===== config.mk =====
export PLATFORM = ihp-sg13g2
export DESIGN_NAME = pc_redirect
export DESIGN_NICKNAME = d
export VERILOG_FILES = /design/src/rtl/pc_redirect.sv
export SDC_FILE = /design/constraint.sdc
export NUM_CORES = 1
export LEC_CHECK = 0
export ABC_AREA = 1
export CAP_MARGIN = 20
export CORE_MARGIN = 18
export CORE_UTILIZATION = 55
export CTS_BUF_LIST = sg13g2_buf_16
export CTS_CLUSTER_DIAMETER = 100
export DETAILED_ROUTE_END_ITERATION = 10
export DONT_BUFFER_PORTS = 1
export PLACE_DENSITY = 0.77
export SLEW_MARGIN = 0
export SYNTH_ARGS = -nofsm -noshare
export SYNTH_HDL_FRONTEND = slang
export SYNTH_SLANG_ARGS = --single-unit

===== constraint.sdc =====
create_clock -name iw_clk -period 2.2 [get_ports iw_clk]
set_clock_uncertainty 0.05 [all_clocks]
set_input_delay 0 -clock iw_clk [delete_from_list [all_inputs] [get_ports iw_clk]]
set_output_delay 0 -clock iw_clk [all_outputs]
set_load 0.005 [all_outputs]

===== src/rtl/pc_redirect.sv =====
// pc_redirect: fetch-side PC sequencer.
// Produces the fetch address and applies EX-stage taken-branch redirects.
// Each redirect holds a multi-cycle flush of the younger stages.
// A redirect whose target equals its own EX pc parks the core in HALT until resume.
//
// state   | meaning
// --------+-------------------------------------------------------------
// S_BOOT  | first cycle out of reset, fetch not yet live
// S_RUN   | sequential fetch, stall holds pc, taken branch redirects
// S_FLUSH | younger stages being flushed, fcnt counts down to exit
// S_HALT  | parked on a self-targeted branch, waits for resume
module pc_redirect #(
  parameter int unsigned       ADDR_W       = 48,
  parameter logic [ADDR_W-1:0] RESET_PC     = '0,
  parameter int unsigned       FLUSH_CYCLES = 2
) (
  input  logic              iw_clk,
  input  logic              iw_rst,
  input  logic              iw_stall,
  input  logic              iw_branch_taken,
  input  logic [ADDR_W-1:0] iw_branch_pc,
  input  logic [ADDR_W-1:0] iw_ex_pc,
  input  logic              iw_resume,
  output logic [ADDR_W-1:0] ow_pc,
  output logic              ow_fetch_valid,
  output logic              ow_flush,
  output logic              ow_halted,
  output logic [15:0]       ow_redirect_cnt
);

  typedef enum logic [1:0] {S_BOOT, S_RUN, S_FLUSH, S_HALT} state_e;

  // Loaded on a redirect so that the counter reaches zero on the last flush cycle.
  localparam logic [2:0] FCNT_LOAD = 3'(FLUSH_CYCLES - 1);

  state_e            state_q, state_d;
  logic [ADDR_W-1:0] pc_q, pc_d;
  logic              fv_q, fv_d;
  logic              flush_q, flush_d;
  logic              halted_q, halted_d;
  logic [15:0]       cnt_q, cnt_d;
  logic [2:0]        fcnt_q, fcnt_d;
  logic              halt_pend_q, halt_pend_d;
  logic              self_target;

  assign self_target = (iw_branch_pc == iw_ex_pc);

  // State and datapath registers; reset takes effect immediately.
  always_ff @(posedge iw_clk or posedge iw_rst) begin
    if (iw_rst) begin
      state_q     <= S_BOOT;
      pc_q        <= RESET_PC;
      fv_q        <= 1'b0;
      flush_q     <= 1'b0;
      halted_q    <= 1'b0;
      cnt_q       <= 16'd0;
      fcnt_q      <= 3'd0;
      halt_pend_q <= 1'b0;
    end else begin
      state_q     <= state_d;
      pc_q        <= pc_d;
      fv_q        <= fv_d;
      flush_q     <= flush_d;
      halted_q    <= halted_d;
      cnt_q       <= cnt_d;
      fcnt_q      <= fcnt_d;
      halt_pend_q <= halt_pend_d;
    end
  end

  // Next state, next pc, flush countdown and redirect count.
  always_comb begin
    state_d     = state_q;
    pc_d        = pc_q;
    cnt_d       = cnt_q;
    fcnt_d      = fcnt_q;
    halt_pend_d = halt_pend_q;
    case (state_q)
      S_BOOT: state_d = S_RUN;
      S_RUN: begin
        if (iw_branch_taken) begin
          state_d     = S_FLUSH;
          pc_d        = iw_branch_pc;
          fcnt_d      = FCNT_LOAD;
          halt_pend_d = self_target;
          if (!self_target && (cnt_q != 16'hFFFF)) cnt_d = cnt_q + 16'd1;
        end else if (!iw_stall) begin
          pc_d = pc_q + ADDR_W'(1);
        end
      end
      S_FLUSH: begin
        if (fcnt_q == 3'd0) begin
          state_d     = halt_pend_q ? S_HALT : S_RUN;
          halt_pend_d = 1'b0;
        end else begin
          fcnt_d = fcnt_q - 3'd1;
        end
      end
      S_HALT: begin
        if (iw_resume) begin
          state_d = S_RUN;
          pc_d    = pc_q + ADDR_W'(1);
        end
      end
      default: state_d = S_BOOT;
    endcase
  end

  // Registered status outputs follow directly from the state being entered.
  always_comb begin
    fv_d     = (state_d == S_RUN);
    flush_d  = (state_d == S_FLUSH);
    halted_d = (state_d == S_HALT);
  end

  assign ow_pc           = pc_q;
  assign ow_fetch_valid  = fv_q;
  assign ow_flush        = flush_q;
  assign ow_halted       = halted_q;
  assign ow_redirect_cnt = cnt_q;

endmodule


* After elaboration in Yosys (flattened, before gate mapping)
Cells that the tools add are included.
** Word-level totals
- Register bits :: 73
- Input bits :: 101
- Output and inout bits :: 67
- Logic and storage cells :: 49
** Operators by class
- Add/subtract/negate cells :: 3
- Equal/unequal tests :: 13
- Mux-type cells :: 15
- Reductions and logical operators :: 10
** Operators by type and width (count)
- $mux 48 :: 3
- $pmux 48 s2 :: 1
- $add 48x1->48 const B :: 1
- $eq 48x48->1 :: 1
- $add 16x1->16 const B :: 1
- $ne 16x16->1 const B :: 1
- $reduce_and 3->1 :: 4
- $eq 2x2->1 const B :: 4
- $mux 2 :: 4
- $ne 2x2->1 const B :: 4
- $pmux 2 s4 :: 1
- $mux 3 :: 2
- $pmux 3 s2 :: 1
- $eq 2x1->1 const B :: 2
- $reduce_bool 2->1 :: 2
- $logic_not 3->1 :: 1
- $ne 3x3->1 const B :: 1
- $sub 3x1->3 const B :: 1
- $logic_not 2->1 :: 1
- $mux 1 :: 2
- $pmux 1 s2 :: 1
- $logic_and 1x1->1 :: 1
- $logic_not 1->1 :: 1

* Longest topological paths before layout
Gate-level depths: netlist of run 1.
- Depth after elaboration :: 4
- Mapped depth :: 22
- Mapped depth without buffers :: 21

* Least setup slack after synthesis of run 1
No wires, ideal clock.
- Kind :: reg2reg
- Start point :: register pc_q[1], in the netlist ow_pc[1]
- End point :: register pc_q[36], in the netlist ow_pc[36]
- Library setup time :: 122 ps
- Data arrival time :: 1831 ps
- Data required time :: 2028 ps
- Slack :: 197 ps
- Cell stages (with the launch flop) :: 14
- Buffers on the path :: 1
- Clock period less this slack :: 2003 ps
- Path through :: dfrbpq_1 > nand3_1 > nor3_2 > nand4_1 > nor3_2 > nand4_1 > nor3_2 > nand4_1 > buf_4 > nor3_2 > nand2_1 > xnor2_1 > o21ai_1 > nand2_1
** On the way
- Word-level cells in the longest chain between the ends :: 4
- Elaborated cells on any way between the ends :: 5
- Those cells by class :: add/sub: 1; mux: 4
** Ends and longest elaborated chain
- start: declaration :: RTL line 37 : logic [ADDR_W-1:0] pc_q, pc_d;
- start signal: assignment :: RTL line 61 : pc_q <= pc_d;
- $add 48x1->48 * :: RTL line 88, 102
- $mux 48 :: RTL line 87 : end else if (!iw_stall) begin
- $mux 48 :: RTL line 81 : if (iw_branch_taken) begin
- $pmux 48 s2 * :: RTL line 78 : case (state_q)
Mark *: on every way between the ends. The rest lies on a longest branch, timed or not. The select of a mux whose other input is x is not followed.
A chain may end at the register's enable or synchronous reset.

* Worst setup path in the final report of run 1
- Start point :: register pc_q[0], in the netlist ow_pc[0]
- End point :: register pc_q[23], in the netlist ow_pc[23]
The elaborated chain is that of the path after synthesis.

==> results of run 1 <==
## stage by stage
stage,hold WS (ns),utilization,cell area [um^2]
5_1_grt,0.0336,0.700,10600
3_5_place_dp,0.0644,0.579,8740
2_1_floorplan,0.0560,-,8630
6_report,0.0171,0.700,10600
4_1_cts,0.0143,0.688,10400
3_3_place_gp,0.0674,0.579,8740
## routing by layer
layer | up-vias | share of wire | global-route usage
Metal4 | 0 | 0.061 | 0.0105
Metal5 | - | 0 | 0
Metal2 | 2305 | 0.51 | 0.293
Metal3 | 223 | 0.43 | 0.175
Metal1 | 2347 | - | -
## flip-flops by register name (all words and copies together), names as in the netlist
name / flops
ow_redirect_cnt: 16
ow_halted: 1
ow_pc: 48
fcnt_q: 3
ow_fetch_valid: 1
halt_pend_q: 1
ow_flush: 1
state_q: 2
## cells by family (layout without fill, tap and decap cells)
kind of cell              Yosys count  in the layout  synth area share
xor gates and xnor gates           67             67             0.113
AOI/OAI and AO/OA                 124            124             0.137
DFF                                73             73             0.415
and+or+nand+nor                   258            258             0.253
buffers and inverters             107            224            0.0820
## placed cells by master (no fill, tap or decap), drive strengths merged
| cell | netlist | routed |
|---|---|---|
| xor2 | 24 | 24 |
| buf | 21 | 82 |
| nor2b | 2 | 2 |
| nand2 | 112 | 112 |
| a21oi | 48 | 48 |
| o21ai | 52 | 52 |
| a21o | 9 | 9 |
| nor2 | 47 | 47 |
| nand3 | 26 | 26 |
| xnor2 | 43 | 43 |
| dfrbpq | 73 | 73 |
| nand3b | 3 | 3 |
| nor4 | 12 | 12 |
| nand4 | 19 | 19 |
| and3 | 1 | 1 |
| nor3 | 21 | 21 |
| nand2b | 12 | 12 |
| inv | 85 | 92 |
| and2 | 3 | 3 |
| a22oi | 15 | 15 |
| dlygate4sd3 | 0 | 50 |
## area by class of cell
cell class	count	area, um^2
clock buffers	17	771
multi-input cells	449	4400
inverters	85	470
flip-flops and latches	73	3590
fillers	683	4520
repair buffers	115	1310
clock inverters	7	38.1
## worst max-delay path by stage
stage	slack, ns	end	cells after the start	start
floorplan	0.20	ow_pc[36]$_DFFE_PP0P_	13	ow_pc[1]$_DFFE_PP0P_
global placement	0.08	ow_pc[47]$_DFFE_PP0P_	15	ow_pc[1]$_DFFE_PP0P_
detailed placement	-0.01	ow_pc[47]$_DFFE_PP0P_	15	ow_pc[1]$_DFFE_PP0P_
CTS	0.004	ow_redirect_cnt[4]$_DFFE_PP0P_	21	ow_redirect_cnt[0]$_DFFE_PP0P_
global route	-0.09	ow_pc[28]$_DFFE_PP0P_	14	ow_pc[0]$_DFFE_PP0P_
finish	0.05	ow_pc[23]$_DFFE_PP0P_	16	ow_pc[0]$_DFFE_PP0P_
## report_power, final
| part | internal (mW) | switching [mW] |
|---|---|---|
| Clock | 1.12 | 0.459 |
| Combinational | 0.652 | 1.06 |
| Sequential | 2.59 | 0.454 |
## timing repair
item,in CTS,in global routing
gates resized for setup,2,23
setup endpoints to repair,13,41
pin swaps,0,16
hold buffers,50,0
setup buffers,1,16
hold endpoints to repair,52,0
==> qor.txt, run 1 <==
status: finished with violations
failing checks: max-fanout violations
Final Max Tran Viols: 0
Worst Tran Pin Value: 0.346 ns
post-detail-place hpwl: 16800 um
vias in the first global route: 4817
antenna violations before repair: 0
Static Leak: 364 nW
Well Taps: 0
nets@finish: 842
RePlAce Congestion: 0.606
cell taking the most area after synthesis: dfrbpq_1
via-per-instance ratio: 6.53
largest net degree at the start of global routing: 17
Power, Total: 6.34 mW
post-synthesis cell area: 8630 um^2
clock latency on the worst-skew pair: 0.21 ns
worst vdd ir: 0.0795 V
worst hold path class: in -> async
R2R depth: 16
CP endpoint kind: flip-flop
H-tree depth: 4
CP required: 2.23 ns
Ports: 168
root buffer cell: buf_16
CP arrival: 2.18 ns
Post-synth top cells: nand2_1 (110), inv_1 (83), dfrbpq_1 (73)
clock slew seen by the registers of the worst setup and hold paths: 0.02 ns
DRT Metal2 WL: 11400 um
Port Buffer Count: 0
Die Footprint: 26000 um^2
pre-CTS WS: -0.0132 ns
CP most frequent cell: nor2_1
DRC viols: 0
CP bufs+invs: 2
Die X: 161 um
Critical R2R Capture: ow_pc[23]$_DFFE_PP0P_
reg2reg setup slack: 0.05 ns
synth top area cells: dfrbpq_1 (41%), nand2_1 (9.3%), xnor2_1 (7.2%), o21ai_1 (5.5%), inv_1 (5.2%)
Detailed Route Iter0 Violations: 304
RR Startpoint: ow_pc[0]$_DFFE_PP0P_
Netlist cell types: 28
CTS tree: done
total congestion overflow: 0
routed wl Metal4: 1370 um
max-fanout violation count: 1
Cells after DPL: 655
Critical Path, Cell by Cell: nand2_2, nor3_2, nand4_1, nor3_2, nand4_1, nor3_2, nand4_1, buf_2, buf_1, nor2_1, nand3_1, nor2_1, nor2_1, nor2_1, nor2_1, o21ai_1
Die H: 161 um
Routed WL: 22400 um
mean area per synthesized cell: 13.7 um^2
Syn Nets: 730
Metal3 wire len: 9660 um
share of cells above drive strength 1: 0.0764
via count: 4875
slowest cell delay on critical path: 0.22 ns
row count: 32
Setup Viol. Count Final: 0
worst setup path category: reg -> reg
most common cell in the synthesized netlist: nand2_1
Setup WS post-layout: 0.0472 ns
fmax: 0.465 GHz
Synth Register Bits: 73
Global Route Usage Sum: 0.116
Crit path max-delay family: simple AND/OR/NAND/NOR gates
Sink Count: 73
Setup Total Neg Slack: 0 ns
Max Cap Viol: 0
Final Cycle Share: 0.979
register area share after synthesis: 0.415
Slew headroom: 0.862
global-route wire length before repair: 34100 um
slowest library cell on the worst path: nand4_1
core box area: 15100 um^2
Setup crit start kind: flip-flop
antenna-violating nets left: 0
TritonCTS Buffers: 17
fin crit period: 2.15 ns
CTS Buffer Depth: 2
ys flop type: dfrbpq_1
Synth Instances: 629
final hold violation count: 0
Yosys Warn Count: 1
initial core utilization: 0.572
DR WL/cell: 30.1 um
critical path fanouts, max: 4
PD cells: 600 nW/um^2
Final Instance Count excl. Fillers: 746
area grow syn2layout: 22.5%
Antenna diodes: 0
First-pass DRT Iterations: 5
post-synth top area share: 0.415
RSZ-0062 raised after global routing: yes
(Power assumes the default switching activity.)
==> run 2: changes to the inputs <==
- HOLD_SLACK_MARGIN: unset -> 0.08
==> run 2 against run 1 <==
  * The flow still finishes with violations (max-fanout violations)
  * Clock power about the same
  * Hold slack improved by 0.11 ns
  * Die area unchanged
  * Combinational power about the same
  * Non-clock buffer count increased by 1
  * Final cell count increased by 0.13%
  * Utilization increased by 0.11 points
  * Via count increased by 1.1%
  * Critical path type unchanged
  * Critical endpoint is now ow_pc[27]$_DFFE_PP0P_
  * Largest cell class unchanged
==> qor.txt, run 2 (synthesis gave the netlist of run 1 again) <==
fin crit period: 2.14 ns (was 2.15 ns)
final hold violation count: 0 (unchanged)
Setup Viol. Count Final: 0 (unchanged)
slowest library cell on the worst path: nand4_1 (unchanged)
slowest cell delay on critical path: 0.22 ns (about the same)
crit path from: ow_pc[0]$_DFFE_PP0P_ (unchanged)
RSZ-0062 raised after global routing: yes (unchanged)
core box area: 15100 um^2 (unchanged)
Die H: 161 um (unchanged)
max-fanout violation count: 1 (unchanged)
worst setup path category: reg -> reg (unchanged)
total congestion overflow: 0 (unchanged)
worst hold path class: in -> reg (was in -> async)
fmax: 0.467 GHz (was 0.465 GHz)
clock slew seen by the registers of the worst setup and hold paths: 0.02 ns (about the same)
via count: 4928 (was 4875)
Final Max Tran Viols: 0 (unchanged)
commonest non-fill, non-tap cell in the layout: nand2_1 (unchanged)
via-per-instance ratio: 6.60 (was 6.53)
Global Route Usage Sum: 0.116 (about the same)
TritonCTS Buffers: 17 (unchanged)
CP arrival: 2.18 ns (about the same)
Final Util: 0.701 (was 0.700)
share of cells above drive strength 1: 0.0763 (was 0.0764)
largest net degree at the start of global routing: 17 (unchanged)
clock latency on the worst-skew pair: 0.21 ns (about the same)
row count: 32 (unchanged)
Setup WS post-layout: 0.0585 ns (was 0.0472 ns)
RR Startpoint: ow_pc[0]$_DFFE_PP0P_ (unchanged)
Ports: 168 (unchanged)
Antenna diodes: 0 (unchanged)
worst hold slack: 0.125 ns (was 0.0171 ns)
Routed WL: 22500 um (was 22400 um)
Setup Total Neg Slack: 0 ns (unchanged)
CP required: 2.24 ns (was 2.23 ns)
DR WL/cell: 30.1 um (about the same)
PD cells: 600 nW/um^2 (about the same)
pre-CTS WS: -0.0132 ns (unchanged)
Die Footprint: 26000 um^2 (unchanged)
post-detail-place hpwl: 16800 um (unchanged)
CP endpoint kind: flip-flop (unchanged)
RePlAce Congestion: 0.606 (unchanged)
Final Cycle Share: 0.973 (was 0.979)
Static Leak: 363 nW (was 364 nW)
critical path fanouts, max: 5 (was 4)
Setup crit start kind: flip-flop (unchanged)
failing checks: max-fanout violations (unchanged)
Worst Tran Pin Value: 0.345 ns (was 0.346 ns)
DRC viols: 0 (unchanged)
Largest register FFs: 48 (unchanged)
CTS tree: done (unchanged)
H-tree depth: 4 (unchanged)
Die X: 161 um (unchanged)
Well Taps: 0 (unchanged)
First-pass DRT Iterations: 4 (was 5)
area grow syn2layout: 22.7% (was 22.5%)
antenna-violating nets left: 0 (unchanged)
initial core utilization: 0.572 (unchanged)
Slew headroom: 0.862 (about the same)
worst vdd ir: 0.0793 V (was 0.0795 V)
CP most frequent cell: nor3_2 (was nor2_1)
global-route wire length before repair: 34100 um (about the same)
most frequent cells in the layout: nand2_1 (106), inv_1 (88), dfrbpq_1 (67), buf_1 (57), o21ai_1 (52) (unchanged)
Max Cap Viol: 0 (unchanged)
Port Buffer Count: 0 (unchanged)
root buffer cell: buf_16 (unchanged)
Critical Path, Cell by Cell: nand2_2, nor3_2, nand4_1, nor3_2, nand4_1, nor3_2, nand4_1, buf_2, nor3_2, nand2_2, buf_1, xnor2_1, nor2_1, o21ai_1 (was nand2_2, nor3_2, nand4_1, nor3_2, nand4_1, nor3_2, nand4_1, buf_2, buf_1, nor2_1, nand3_1, nor2_1, nor2_1, nor2_1, nor2_1, o21ai_1)
antenna violations before repair: 0 (unchanged)
status: finished with violations (unchanged)
Detailed Route Iter0 Violations: 343 (was 304)
hold path startpoint: iw_resume
vias in the first global route: 4823 (was 4817)
nets@finish: 843 (was 842)
CTS Buffer Depth: 2 (unchanged)
Sink Count: 73 (unchanged)
run 2: cell types whose count changed in the layout (fill, tap and decap cells not counted), sizes merged:
cell	before	now
dlygate4sd3	50	51
run 2: worst max-delay path: cells and delay by family (launching register included):
kind / cells / cell delay, ns
AND/OR/NAND/NOR: 10 / 1.40
flip-flops: 1 / 0.21
buffers and inverters: 2 / 0.21
XOR/XNOR: 1 / 0.09
AO/OA/AOI/OAI: 1 / 0.06
run 2: final timing paths:
path | end | slack [ns] | cells after the start
max in group asynchronous | ow_pc[32]$_DFFE_PP0P_ | 1.09 | 5
worst min register to register | fcnt_q[2]$_DFFE_PP0P_ | 0.23 | 2
min in group asynchronous | ow_pc[0]$_DFFE_PP0P_ | 0.40 | 2
worst max register to register | ow_pc[27]$_DFFE_PP0P_ | 0.06 | 14
worst max-delay path | ow_pc[27]$_DFFE_PP0P_ | 0.06 | 14
worst min-delay path | ow_pc[39]$_DFFE_PP0P_ | 0.13 | 5
run 2: area by class of cell:
cell class / count / area, um^2
clock buffer: 17 / 771
multi-input combinational: 449 / 4400
sequential: 73 / 3590
clock inverter: 7 / 38.1
fill: 686 / 4510
timing repair buffer: 116 / 1320
inverter: 85 / 470
run 2: stage by stage:
stage	instances	total power [mW]	cell area, um^2
CTS	731	6.28	10400
finish	747	6.35	10600
floorplan	629	4.14	8630
global route	747	6.71	10600
global placement	655	4.55	8740
detailed placement	655	4.62	8740
run 2: report_power, final:
group,internal (mW),switching [mW],total [mW]
logic,0.653,1.07,1.72
registers,2.59,0.455,3.05
clock network,1.12,0.459,1.58
total,4.37,1.98,6.35
run 2: layer usage:
metal,wire length [um],up-vias,global-route usage
Metal5,26,-,0
Metal4,1440,8,0.0105
Metal3,9630,232,0.175
Metal2,11400,2337,0.293
Metal1,-,2351,-
run 2: repair_timing:
item	CTS	global route
cloned	0	0
endpoints found under the setup margin	13	41
endpoints found under the hold margin	58	0
pin swaps	0	16
gates resized for setup	2	23
hold buffers	51	0
setup buffers	1	16
==> run 3: changes to the inputs <==
- MAX_ROUTING_LAYER: unset -> Metal4
==> run 3 against run 2 <==
  * The flow still finishes with violations (max-fanout violations)
  * Non-clock buffer count is 2 higher
  * Fmax is 1.6% higher
  * Combinational power hardly changed
  * Utilization is 0.096 points higher
  * Critical path type unchanged
  * Largest power group unchanged
==> qor.txt, run 3 (synthesis gave the netlist of run 1 again) <==
vias in the first global route: 4874 (was 4823)
Crit path max-delay family: simple AND/OR/NAND/NOR gates (unchanged)
DR WL/cell: 30.1 um (about the same)
end of the critical path: ow_pc[33]$_DFFE_PP0P_ (was ow_pc[27]$_DFFE_PP0P_)
worst setup path category: reg -> reg (unchanged)
fmax: 0.474 GHz (was 0.467 GHz)
Setup crit start kind: flip-flop (unchanged)
initial core utilization: 0.572 (unchanged)
worst hold path class: in -> reg (unchanged)
via count: 4935 (was 4928)
crit path from: ow_pc[0]$_DFFE_PP0P_ (unchanged)
failing checks: max-fanout violations (unchanged)
via-per-instance ratio: 6.59 (was 6.60)
CP endpoint kind: flip-flop (unchanged)
PD cells: 599 nW/um^2 (was 600 nW/um^2)
final hold violation count: 0 (unchanged)
antenna-violating nets left: 0 (unchanged)
slowest library cell on the worst path: dfrbpq_2 (was nand4_1)
TritonCTS Buffers: 17 (unchanged)
worst hold slack: 0.126 ns (was 0.125 ns)
nets@finish: 845 (was 843)
slowest cell delay on critical path: 0.21 ns (was 0.22 ns)
reg2reg setup slack: 0.09 ns (was 0.06 ns)
H-tree depth: 4 (unchanged)
Critical Path, Cell by Cell: nand3_1, nor3_2, nand4_1, nor3_2, nand4_1, nor3_2, nand4_1, buf_2, nor3_2, buf_2, nand3_1, nand2b_1, nand2_1, a21oi_1 (was nand2_2, nor3_2, nand4_1, nor3_2, nand4_1, nor3_2, nand4_1, buf_2, nor3_2, nand2_2, buf_1, xnor2_1, nor2_1, o21ai_1)
R2R depth: 14 (unchanged)
antenna violations before repair: 0 (unchanged)
Static Leak: 362 nW (was 363 nW)
Final Max Tran Viols: 0 (unchanged)
largest net degree at the start of global routing: 17 (unchanged)
clock slew seen by the registers of the worst setup and hold paths: 0.03 ns (was 0.02 ns)
Largest register FFs: 48 (unchanged)
share of cells above drive strength 1: 0.0761 (was 0.0763)
status: finished with violations (unchanged)
Port Buffer Count: 0 (unchanged)
critical path fanouts, max: 5 (unchanged)
CTS tree: done (unchanged)
CP required: 2.24 ns (about the same)
Routed WL: 22500 um (about the same)
Well Taps: 0 (unchanged)
area grow syn2layout: 22.9% (was 22.7%)
Design Area, Final: 10600 um^2 (about the same)
Sink Count: 73 (unchanged)
Final Cycle Share: 0.959 (was 0.973)
fin crit period: 2.11 ns (was 2.14 ns)
max-fanout violation count: 1 (unchanged)
worst vdd ir: 0.0778 V (was 0.0793 V)
Setup Viol. Count Final: 0 (unchanged)
Ports: 168 (unchanged)
global-route wire length before repair: 34100 um (about the same)
clock latency on the worst-skew pair: 0.21 ns (about the same)
Antenna diodes: 0 (unchanged)
RePlAce Congestion: 0.764 (was 0.606)
CP bufs+invs: 2 (unchanged)
Critical R2R Capture: ow_pc[33]$_DFFE_PP0P_ (was ow_pc[27]$_DFFE_PP0P_)
total congestion overflow: 0 (unchanged)
RR Startpoint: ow_pc[0]$_DFFE_PP0P_ (unchanged)
Setup Total Neg Slack: 0 ns (unchanged)
Detailed Route Iter0 Violations: 375 (was 343)
area post-placement: 8740 um^2 (unchanged)
core box area: 15100 um^2 (unchanged)
routed wl Metal4: 1570 um (was 1440 um)
DRT Metal2 WL: 11300 um (was 11400 um)
Worst Tran Pin Value: 0.345 ns (about the same)
Die H: 161 um (unchanged)
most frequent cells in the layout: nand2_1 (106), inv_1 (88), dfrbpq_1 (67), buf_1 (59), o21ai_1 (52) (was nand2_1 (106), inv_1 (88), dfrbpq_1 (67), buf_1 (57), o21ai_1 (52))
Die X: 161 um (unchanged)
Crit path depth: 14 (unchanged)
Die Footprint: 26000 um^2 (unchanged)
row count: 32 (unchanged)
RSZ-0062 raised after global routing: yes (unchanged)
Slew headroom: 0.862 (about the same)
root buffer cell: buf_16 (unchanged)
CTS Buffer Depth: 2 (unchanged)
commonest non-fill, non-tap cell in the layout: nand2_1 (unchanged)
Metal3 wire len: 9630 um (unchanged)
Max Cap Viol: 0 (unchanged)
First-pass DRT Iterations: 4 (unchanged)
CP arrival: 2.15 ns (was 2.18 ns)
post-detail-place hpwl: 16800 um (unchanged)
CP most frequent cell: nor3_2 (unchanged)
DRC viols: 0 (unchanged)
Global Route Usage Sum: 0.161 (was 0.116)
==> run 3: where the power goes <==
part           internal, mW  switching [mW]
Clock                  1.12           0.458
Sequential             2.59           0.455
Combinational         0.651            1.07
==> run 3: routing by layer <==
layer,vias up,part of all wire,track usage
Metal1,2361,-,-
Metal3,237,0.43,0.174
Metal2,2337,0.50,0.293
Metal5,-,0,-
Metal4,0,0.070,0.0105
==> run 3: worst min path at each step <==
stage | from | endpoint | slack, ns | cells past startpoint
global placement | iw_branch_pc[1] | ow_pc[1]$_DFFE_PP0P_ | 0.07 | 2
detailed placement | iw_branch_pc[1] | ow_pc[1]$_DFFE_PP0P_ | 0.06 | 2
CTS | iw_resume | ow_pc[3]$_DFFE_PP0P_ | 0.12 | 5
global route | iw_resume | ow_pc[39]$_DFFE_PP0P_ | 0.12 | 5
finish | iw_resume | ow_pc[39]$_DFFE_PP0P_ | 0.13 | 5
floorplan | iw_branch_pc[1] | ow_pc[1]$_DFFE_PP0P_ | 0.06 | 2
==> run 3: worst register-to-register path, delay by kind of cell, from the launching register on <==
kind	cells	stage delay, ns
AOI/OAI and AO/OA	1	0.07
buffers and inverters	2	0.28
DFF	1	0.21
and+or+nand+nor	11	1.35
==> run 3: per-stage QoR <==
stage	setup WS [ns]	std cells	utilization	power, mW
2_1_floorplan	0.197	629	-	4.14
4_1_cts	0.00407	731	0.689	6.28
3_3_place_gp	0.0846	655	0.579	4.55
6_report	0.0912	749	0.702	6.35
3_5_place_dp	-0.0132	655	0.579	4.62
5_1_grt	-0.0505	749	0.702	6.71
==> run 3: final cells by class <==
class	instances	area (um^2)
timing repair buffer	118	1340
sequential	73	3590
inverter	85	470
clock buffer	17	771
clock inverter	7	38.1
fill	687	4490
multi-input combinational	449	4400
==> run 3: repair_timing <==
action,4_1_cts,5_1_grt
hold buffers,51,0
endpoints found under the hold margin,58,0
pin swaps,0,16
setup buffers,1,18
resized for setup,2,23
endpoints found under the setup margin,13,41
